--- src/rtl/rv_pkg.sv ---
// Shared RV32I definitions: opcodes, ALUOp encodings and the decoded control word.
package rv_pkg;

  localparam logic [6:0] OP_R      = 7'b0110011;
  localparam logic [6:0] OP_I      = 7'b0010011;
  localparam logic [6:0] OP_LOAD   = 7'b0000011;
  localparam logic [6:0] OP_STORE  = 7'b0100011;
  localparam logic [6:0] OP_BRANCH = 7'b1100011;
  localparam logic [6:0] OP_JAL    = 7'b1101111;
  localparam logic [6:0] OP_JALR   = 7'b1100111;
  localparam logic [6:0] OP_LUI    = 7'b0110111;
  localparam logic [6:0] OP_AUIPC  = 7'b0010111;

  localparam logic [1:0] ALUOP_ADD    = 2'b00;
  localparam logic [1:0] ALUOP_BRANCH = 2'b01;
  localparam logic [1:0] ALUOP_FUNCT  = 2'b10;

  typedef struct packed {
    logic       jump;
    logic       alu_src;
    logic       mem_to_reg;
    logic       mem_read;
    logic       mem_write;
    logic       branch;
    logic       reg_write;
    logic [1:0] alu_op;
  } ctrl_t;

  localparam ctrl_t CTRL_BUBBLE = '{jump: 1'b0, alu_src: 1'b0, mem_to_reg: 1'b0,
                                    mem_read: 1'b0, mem_write: 1'b0, branch: 1'b0,
                                    reg_write: 1'b0, alu_op: ALUOP_ADD};

endpackage

--- src/rtl/hazard_detect.sv ---
// Load-use hazard detector: flags an ID instruction that reads the register a load in EX writes.
module hazard_detect
  import rv_pkg::*;
(
  input  logic       ex_valid,
  input  logic       ex_mem_read,
  input  logic [4:0] ex_rd,
  input  logic       id_valid,
  input  logic [6:0] id_opcode,
  input  logic [4:0] id_rs1,
  input  logic [4:0] id_rs2,
  input  logic       ex_flush,
  output logic       uses_rs1,
  output logic       uses_rs2,
  output logic       hazard
);

  // rs fields of instructions that do not read them are ignored to avoid false stalls
  assign uses_rs1 = !((id_opcode == OP_JAL) || (id_opcode == OP_LUI) ||
                      (id_opcode == OP_AUIPC));
  assign uses_rs2 = (id_opcode == OP_R) || (id_opcode == OP_STORE) ||
                    (id_opcode == OP_BRANCH);

  assign hazard = ex_valid && ex_mem_read && (ex_rd != 5'd0) && id_valid &&
                  ((uses_rs1 && (ex_rd == id_rs1)) || (uses_rs2 && (ex_rd == id_rs2))) &&
                  !ex_flush;

endmodule

--- src/rtl/id_ex_stage.sv ---
// ID/EX pipeline register with load-use stall, EX flush handling and a stall counter.
module id_ex_stage
  import rv_pkg::*;
#(
  parameter int XLEN = 32
) (
  input  logic            clk,
  input  logic            rst_n,
  input  logic            id_valid,
  input  logic [6:0]      id_opcode,
  input  logic            id_jump,
  input  logic            id_alu_src,
  input  logic            id_mem_to_reg,
  input  logic            id_mem_read,
  input  logic            id_mem_write,
  input  logic            id_branch,
  input  logic            id_reg_write,
  input  logic [1:0]      id_alu_op,
  input  logic [XLEN-1:0] id_pc,
  input  logic [XLEN-1:0] id_rs1_data,
  input  logic [XLEN-1:0] id_rs2_data,
  input  logic [XLEN-1:0] id_imm,
  input  logic [4:0]      id_rs1,
  input  logic [4:0]      id_rs2,
  input  logic [4:0]      id_rd,
  input  logic [2:0]      id_funct3,
  input  logic            id_funct7b5,
  input  logic            ex_flush,
  output logic            ex_valid,
  output logic [6:0]      ex_opcode,
  output logic            ex_jump,
  output logic            ex_alu_src,
  output logic            ex_mem_to_reg,
  output logic            ex_mem_read,
  output logic            ex_mem_write,
  output logic            ex_branch,
  output logic            ex_reg_write,
  output logic [1:0]      ex_alu_op,
  output logic [XLEN-1:0] ex_pc,
  output logic [XLEN-1:0] ex_rs1_data,
  output logic [XLEN-1:0] ex_rs2_data,
  output logic [XLEN-1:0] ex_imm,
  output logic [4:0]      ex_rs1,
  output logic [4:0]      ex_rs2,
  output logic [4:0]      ex_rd,
  output logic [2:0]      ex_funct3,
  output logic            ex_funct7b5,
  output logic            pc_write,
  output logic            if_id_write,
  output logic [31:0]     stall_count
);

  function automatic logic [31:0] sat_inc(input logic [31:0] v);
    return (v == 32'hFFFF_FFFF) ? v : v + 32'd1;
  endfunction

  ctrl_t            ctrl_p0;
  ctrl_t            ctrl_id;
  logic             vld_p0;
  logic [6:0]       opcode_p0;
  logic [XLEN-1:0]  pc_p0, rs1_data_p0, rs2_data_p0, imm_p0;
  logic [4:0]       rs1_p0, rs2_p0, rd_p0;
  logic [2:0]       funct3_p0;
  logic             funct7b5_p0;
  logic [31:0]      stall_cnt;
  logic             uses_rs1, uses_rs2, hazard;

  assign ctrl_id = '{jump: id_jump, alu_src: id_alu_src, mem_to_reg: id_mem_to_reg,
                     mem_read: id_mem_read, mem_write: id_mem_write, branch: id_branch,
                     reg_write: id_reg_write, alu_op: id_alu_op};

  hazard_detect u_hazard (
    .ex_valid    (vld_p0),
    .ex_mem_read (ctrl_p0.mem_read),
    .ex_rd       (rd_p0),
    .id_valid    (id_valid),
    .id_opcode   (id_opcode),
    .id_rs1      (id_rs1),
    .id_rs2      (id_rs2),
    .ex_flush    (ex_flush),
    .uses_rs1    (uses_rs1),
    .uses_rs2    (uses_rs2),
    .hazard      (hazard)
  );

  assign pc_write    = !hazard;
  assign if_id_write = !hazard;

  // ID -> EX boundary; bubbles clear control only and leave the data fields as they were
  always_ff @(posedge clk or negedge rst_n) begin
    if (!rst_n) begin
      vld_p0      <= 1'b0;
      ctrl_p0     <= CTRL_BUBBLE;
      opcode_p0   <= '0;
      pc_p0       <= '0;
      rs1_data_p0 <= '0;
      rs2_data_p0 <= '0;
      imm_p0      <= '0;
      rs1_p0      <= '0;
      rs2_p0      <= '0;
      rd_p0       <= '0;
      funct3_p0   <= '0;
      funct7b5_p0 <= 1'b0;
    end else if (ex_flush || hazard) begin
      vld_p0  <= 1'b0;
      ctrl_p0 <= CTRL_BUBBLE;
    end else begin
      vld_p0      <= id_valid;
      ctrl_p0     <= ctrl_id;
      opcode_p0   <= id_opcode;
      pc_p0       <= id_pc;
      rs1_data_p0 <= id_rs1_data;
      rs2_data_p0 <= id_rs2_data;
      imm_p0      <= id_imm;
      rs1_p0      <= id_rs1;
      rs2_p0      <= id_rs2;
      rd_p0       <= id_rd;
      funct3_p0   <= id_funct3;
      funct7b5_p0 <= id_funct7b5;
    end
  end

  always_ff @(posedge clk or negedge rst_n) begin
    if (!rst_n)      stall_cnt <= '0;
    else if (hazard) stall_cnt <= sat_inc(stall_cnt);
  end

  assign ex_valid      = vld_p0;
  assign ex_opcode     = opcode_p0;
  assign ex_jump       = ctrl_p0.jump;
  assign ex_alu_src    = ctrl_p0.alu_src;
  assign ex_mem_to_reg = ctrl_p0.mem_to_reg;
  assign ex_mem_read   = ctrl_p0.mem_read;
  assign ex_mem_write  = ctrl_p0.mem_write;
  assign ex_branch     = ctrl_p0.branch;
  assign ex_reg_write  = ctrl_p0.reg_write;
  assign ex_alu_op     = ctrl_p0.alu_op;
  assign ex_pc         = pc_p0;
  assign ex_rs1_data   = rs1_data_p0;
  assign ex_rs2_data   = rs2_data_p0;
  assign ex_imm        = imm_p0;
  assign ex_rs1        = rs1_p0;
  assign ex_rs2        = rs2_p0;
  assign ex_rd         = rd_p0;
  assign ex_funct3     = funct3_p0;
  assign ex_funct7b5   = funct7b5_p0;
  assign stall_count   = stall_cnt;

  // uses_rs1/uses_rs2 are exposed by the detector for debug visibility only
  logic unused_uses;
  assign unused_uses = uses_rs1 ^ uses_rs2;

endmodule

--- config.mk ---
export PLATFORM = ihp-sg13g2
export DESIGN_NAME = id_ex_stage
export DESIGN_NICKNAME = d
export VERILOG_FILES = /design/src/rtl/rv_pkg.sv /design/src/rtl/hazard_detect.sv /design/src/rtl/id_ex_stage.sv
export SDC_FILE = /design/constraint.sdc
export NUM_CORES = 1
export LEC_CHECK = 0
export BUFFER_PORTS_ARGS = -buffer_cell sg13g2_buf_4
export CAP_MARGIN = 5
export CELL_PAD_IN_SITES_DETAIL_PLACEMENT = 2
export CELL_PAD_IN_SITES_GLOBAL_PLACEMENT = 2
export CORE_ASPECT_RATIO = 1.5
export CORE_MARGIN = 20
export CORE_UTILIZATION = 36
export DETAILED_ROUTE_END_ITERATION = 12
export PLACE_DENSITY_LB_ADDON = 0.1
export SLEW_MARGIN = 30
export SYNTH_ARGS = -nofsm -noshare
export SYNTH_HDL_FRONTEND = slang
export SYNTH_SLANG_ARGS = --single-unit
--- constraint.sdc ---
create_clock -name clk -period 2.3 [get_ports clk]
set_input_delay 0.23 -clock clk [delete_from_list [all_inputs] [get_ports clk]]
set_output_delay 0.23 -clock clk [all_outputs]
set_load 0.1 [all_outputs]
# Word level (Yosys, flattened, before mapping)
# Cells that the tools add are included.
# word_totals
out_inout_bits	198
regBits	196
# classes
n_eq_ne	9
mux	2
add_sub_neg	1
n_bitwise	1
reduce_logical	18
# op_table
cell	n
adder 32 x 1 -> 32 bit, second input constant	1
equality test 32 bit, second input constant	1
equality test 7 x 6 -> 1 bit, second input constant	3
equality test 7 bit, second input constant	2
equality test 5 bit	2
two-way mux 9 bit	1
equality test 7 x 5 -> 1 bit, second input constant	1
logical AND 1 bit	7
logical OR 1 bit	6
nonzero test 5 bit	1
logical NOT 1 bit	3
AND reduction 2 bit	1
two-way mux 1 bit	1
inverter 1 bit	1

# Longest topological paths before layout
# Gate-level depths: netlist (run 1).
# logic_depth
word_depth	10
depth_mapped	10

# Hierarchy
# From an unflattened synthesis (run 1), not the netlist that was laid out.
# hier_totals
cells_unflattened	533
hier_area_um2	14208.6
# by_module_without_submodules
mod	cells_per_inst	seq_area_each_um2	instances	area_per_inst_um2
id_ex_stage	506	9601.8	1	13900.1
hazard_detect	27	0.0	1	308.4

# Worst setup path before layout (run 1)
# Ideal clock, no wire load.
# synth_timing
kind	register -> output
startpoint	register rd_p0[3], in the netlist ex_rd[3]
endpoint	output pc_write
n_path_buf	2
slack_ns	0.193
arrival_time_ns	1.877
stages_incl_launch_ff	8
t_required_ns	2.070
path_cell_list	dfrbpq_1 > xnor2_1 > nand3_1 > or4_1 > a221oi_1 > buf_8 > inv_1 > buf_1
# synth_via
elab_chain_len	6
# synth_rtl
item	line_no	source
start, declared	id_ex_stage.sv:62	logic [4:0] rs1_p0, rs2_p0, rd_p0;
start signal, assigned	id_ex_stage.sv:117	rd_p0 <= id_rd;
equality test 5 bit / nonzero test 5 bit (equally long branches)	hazard_detect.sv:25, hazard_detect.sv:24	
logical AND 1 bit, on equally long branches	hazard_detect.sv:25, hazard_detect.sv:24	
logical OR 1 bit / logical AND 1 bit (equally long branches)	hazard_detect.sv:25, hazard_detect.sv:24	
logical AND 1 bit (*)	hazard_detect.sv:24	assign hazard = ex_valid && ex_mem_read && (ex_rd != 5'd0) && id_valid &&
logical AND 1 bit (*)	hazard_detect.sv:25	((uses_rs1 && (ex_rd == id_rs1)) || (uses_rs2 && (ex_rd == id_rs2))) &&
logical NOT 1 bit (*)	-	
end, declared	id_ex_stage.sv:48	output logic pc_write,
# Every way passes the cells marked *; elsewhere a longest branch is shown, timed or not.

# Final worst setup path (run 1)
# layout_timing
startpoint	register rd_p0[1], in the netlist ex_rd[1]
endpoint	output pc_write
# layout_via
elab_chain_len	6
# layout_rtl
item	line_no	source
equality test 5 bit / nonzero test 5 bit (equally long branches)	hazard_detect.sv:25, hazard_detect.sv:24	
logical AND 1 bit, on equally long branches	hazard_detect.sv:25, hazard_detect.sv:24	
logical OR 1 bit / logical AND 1 bit (equally long branches)	hazard_detect.sv:25, hazard_detect.sv:24	
logical AND 1 bit (*)	hazard_detect.sv:24	
logical AND 1 bit (*)	hazard_detect.sv:25	
logical NOT 1 bit (*)	id_ex_stage.sv:86	assign pc_write = !hazard;
# Marked as above.

==> results.cfg, run 1 <==
[placement]
dpl_cell_area_um2 = 19700
io_buffer_count = 364
dp_slack_ns = 0.318
place_hpwl_um = 34100
gp_congestion = 0.637

[sta]
fin_crit_ns = 1.98
hold_violations = 0
slew_violations = 0
fmax_mhz = 505
maxSlewHeadroom_pct = 83.7
setup_viol = 0
setup_ws_ns = 0.319
drv_fanout = 1
whs_ns = 0.0431
period_share_pct = 86.2
tns_ns = 0
skew_ns = 0.00933
tightest_slew_ns = 0.409
rsz0062_at_grt = false

[route]
drtIter0Drc = 262
routed-via-count = 5639
wl_metal4_um = 266
dr.pass1.iters = 4
antenna_left = 0
post_drt_wl_per_cell_um = 41.8
wl_um = 41100
vias_per_cell = 5.74
route.metal3.wl_um = 18200
drt-metal2-wl_um = 22700
drc = 0

[synthesis]
synth_commonest_cells = 196 x dfrbpq_1, 155 x mux2_1, 32 x xnor2_1
synth_nets = 680
synth_seq_cells = 196
netlist.area_leader.share_pct = 67.6
synth_top_area_cell = dfrbpq_1
syn_area_um2 = 14200
yosysMostFrequentCell = dfrbpq_1
ys_top_cells_by_area = dfrbpq_1 68%, mux2_1 20%, xnor2_1 3.3%
synth.distinct_cells = 28
yosysWarnings = 1
ys_seq_area_share_pct = 67.6
synth_cells = 513
synth_ff_type = dfrbpq_1
syn_avg_cell_area_um2 = 27.7

[pwr]
powerDensity_nw_per_um2 = 462
power_leakage_nw = 1260
ir_drop_v = 0.00708

[grt]
grt-ovfl-total = 0
antenna_found_initial = 0
grt_pass1_vias = 6581
grt_pass1_wl_um = 58700
gr-usage-all-layers_pct = 9.54
grt_max_degree = 17

[floorplanning]
die_area_um2 = 57300
io_pins = 365
rows = 63
taps = 0
die_w_um = 202
core_um2 = 38500
initial_utilization_pct = 36.9
die-height_um = 283

[setup_path]
cp-startpoint = ex_rd[1]
arrival_ns = 1.75
critPathMaxFanout = 6
critPathLaunchType = flop
end_kind = primary output
worstPathRequired_ns = 2.07
ff2ff_setup_slack_ns = 0.33
regToRegStartpoint = ex_rd[1]
worstSetupPathType = flop to primary output

[run]
cap_violations = 0

[status]
violations = max-fanout violations
status = finished with violations

[clock_tree]
clockBufferDepth = 3
cts_resized = 0
numCtsBuffers = 49
cts_tree = built
htreeDepth = 5
clk_pin_slew_ns = 0.03
clk_root_buffer_cell = buf_8
cts_setup_buffers = 0
clkSinkCount = 196
clk_latency_ns = 0.38

[worst_hold_path]
hp-start = id_rd[0]
hold_class = input pin to flop

[final_layout]
syn2layout_area_growth_pct = 50.8
antenna_cells = 0
drive_gt1_share_pct = 42.6
finalInstanceArea_um2 = 21400
nNetsFinal = 1148
## kinds of logic after synthesis
group                  count (synthesis)  synth area share (%)
flip-flops                           196                  67.6
multiplexers                         155                  19.8
AND/OR/NAND/NOR                       86                  5.87
XOR/XNOR                              39                  3.99
buffers and inverters                 33                  2.40
AO/OA/AOI/OAI                          4                 0.306
## metrics by stage
| stage | power [mW] | util (%) | cells |
|---|---|---|---|
| finish | 9.89 | 55.6 | 983 |
| detailed placement | 6.82 | 51.1 | 917 |
| CTS | 9.94 | 55.4 | 980 |
| global route | 10.2 | 55.6 | 983 |
| global placement | 6.78 | 51.1 | 917 |
| floorplan | 6.13 | - | 513 |
## worst max-delay path, cell delays in order (launching register included)
cell      delay, ns
dfrbpq_1       0.26
xnor2_1        0.15
nand3_1        0.13
or4_1          0.21
a221oi_1       0.21
buf_1          0.18
inv_1          0.08
buf_4          0.15
## path summary, 6_finish.rpt
check,to,cells after the start
min,ex_rd[0],2
max in group asynchronous,ex_rs2_data[4],5
max,pc_write,7
min in group asynchronous,ex_imm[29],1
min reg2reg,stall_count[8],1
max reg2reg,stall_count[12],9
## where the power goes
part           internal (mW)  switching (mW)  total, mW
Combinational          0.599            1.22       1.82
Clock                   2.07            1.03       3.10
Sequential              4.85           0.120       4.97
Total                   7.52            2.37       9.89
## repair_timing
action	CTS	global route
hold endpoints to repair	10	3
hold buffers	10	3
setup endpoints to repair	0	0
## layout make-up
cell class                 count  area, µm²
clock buffer                  49       1500
clock inverter                 4       21.8
fill                        2105      17100
inverter                       6       32.7
multi-input combinational    284       4250
sequential                   196       9600
timing repair buffer         444       5990
## layout by cell type (no fill, tap or decap), types with 2 or more instances in the layout
cell type,n
nand3_1,15
nand4_1,13
and2_1,17
dlygate4sd3_1,13
nor2_1,5
nand2_1,13
buf_16,16
buf_2,4
o21ai_1,2
buf_4,364
nor3_1,2
dfrbpq_1,196
nor4_1,2
xor2_1,7
inv_1,10
mux2_1,155
buf_1,63
nor2b_1,4
xnor2_1,32
and3_1,3
and4_1,4
buf_8,33
nand3b_1,2
nand2b_1,2
## per-layer routing
metal	up-vias	share of wire, %	global-route usage [%]
Metal4	2	0.65	0.0848
Metal2	2704	55	24.2
Metal1	2901	-	-
Metal5	-	0.0097	0
Metal3	32	44	14.9
(Power assumes the default switching activity.)
==> inputs of run 2 (changes only) <==
CORE_ASPECT_RATIO = default   (was 1.5)
==> results.cfg, run 2 (synthesis gave the netlist of run 1 again) <==
[route]
dr.pass1.iters = 4
route.metal3.wl_um = 18100
drtIter0Drc = 273
drc = 0
routed-via-count = 5627
drt-metal2-wl_um = 22700
wl_um = 41000
post_drt_wl_per_cell_um = 41.7
top_layer = Metal4
antenna_left = 0
wl_metal4_um = 232
vias_per_cell = 5.72

[pwr]
finalPower_mw = 9.89
seqPwrFrac_pct = 50.2
ir_drop_v = 0.0103
p_clk_share_pct = 31.4
switching_share_pct = 24.0
power_leakage_nw = 1250
switchingPower_mw = 2.37
p_comb_share_pct = 18.4
powerDensity_nw_per_um2 = 462
p_int_mw = 7.52

[final_layout]
finish.utilization_pct = 56.0
antenna_cells = 0
nNetsFinal = 1148
final_common_cell = buf_4
final_cell_mix = 365 x buf_4, 196 x dfrbpq_1, 155 x mux2_1
drive_gt1_share_pct = 43.0
filler_cell_count = 2051
syn2layout_area_growth_pct = 50.7
regArea_um2 = 9600
multi_input_area_um2 = 4250

[floorplanning]
die-height_um = 239
initial_utilization_pct = 37.2
core_um2 = 38200
rows = 51
taps = 0
die_w_um = 239
io_pins = 365
die_area_um2 = 56900

[clock_tree]
htreeDepth = 5
cts_tree = built
clk_pin_slew_ns = 0.03
clk_latency_ns = 0.37
numCtsBuffers = 49
clkSinkCount = 196
clk_root_buffer_cell = buf_8
clockBufferDepth = 3

[status]
status = finished with violations
violations = max-fanout violations

[sta]
hold_violations = 0
fin_crit_ns = 2.03
slew_violations = 0
drv_fanout = 1
tightest_slew_ns = 0.270
tns_ns = 0
period_share_pct = 88.4
setup_viol = 0
skew_ns = 0.00513
maxSlewHeadroom_pct = 89.2
rsz0062_at_grt = false
fmax_mhz = 492

[setup_path]
cp-startpoint = ex_rd[3]
critPathLaunchType = flop
worstSetupPathType = flop to flop
end_kind = flop
arrival_ns = 2.28
ff2ff_setup_slack_ns = 0.27
worstPathRequired_ns = 2.55
critPathMaxFanout = 8
regToRegStartpoint = ex_rd[3]

[grt]
gr-usage-all-layers_pct = 9.46
grt_max_degree = 17
grt_pass1_vias = 6621
grt-ovfl-total = 0
antenna_found_initial = 0
grt_pass1_wl_um = 58900

[worst_hold_path]
hold_class = input pin to flop
hp-start = id_imm[9]

[placement]
gp_congestion = 0.641
io_buffer_count = 364
place_hpwl_um = 34100

[run]
cap_violations = 0
## run 2: worst paths after layout
check,end,cells past startpoint
worst max-delay path,stall_count[12],10
worst min-delay path,ex_imm[9],2
worst max register to register,stall_count[12],10
worst min register to register,stall_count[10],1
max in group asynchronous,ex_rs1_data[15],5
min in group asynchronous,ex_rs1[2],2
## run 2: layout make-up
cell class | count | share of cell area [%]
Clock buffer | 49 | 7.03
Multi-Input combinational cell | 284 | 19.9
Inverter | 6 | 0.153
Clock inverter | 4 | 0.102
Timing Repair Buffer | 444 | 27.9
Sequential cell | 196 | 44.9
## run 2: routing by layer
| metal | GRT usage, % | vias to the layer above |
|---|---|---|
| Metal3 | 14.9 | 17 |
| Metal2 | 23.9 | 2712 |
| Metal5 | 0 | - |
| Metal1 | - | 2898 |
| Metal4 | 0 | 0 |
## run 2: per-stage QoR
stage	std cells	instance area (µm²)	worst slack, ns	hold WS, ns
floorplan	513	14200	0.193	0.317
global placement	919	19700	0.154	0.286
detailed placement	919	19700	0.0867	0.293
CTS	980	21300	0.162	0.000959
global route	983	21400	0.104	0.0171
finish	983	21400	0.267	0.0476
## run 2: worst max-delay path: stages (launching register included)
cell and delay (ns):
dfrbpq_1 0.25, xnor2_1 0.14, nand3_1 0.10, or4_1 0.20, a221oi_1 0.15, buf_2 0.13, buf_1 0.14, nor2b_1 0.25
buf_1 0.23, nand4_1 0.19, xnor2_1 0.13
## run 2: timing repair
item                                    in CTS  in global routing
setup buffers                                0                  1
endpoints found under the setup margin       0                  1
hold buffers                                 8                  2
hold endpoints to repair                     8                  2
resized for setup                            0                  0
## run 2: power by group through the flow
stage	logic (mW)	registers (mW)	clock network, mW
3_3_place_gp	1.80	4.99	0
2_1_floorplan	0.229	5.91	0
6_report	1.82	4.96	3.10
3_5_place_dp	1.82	5.00	0
5_1_grt	1.88	4.99	3.28
4_1_cts	1.83	4.97	3.14
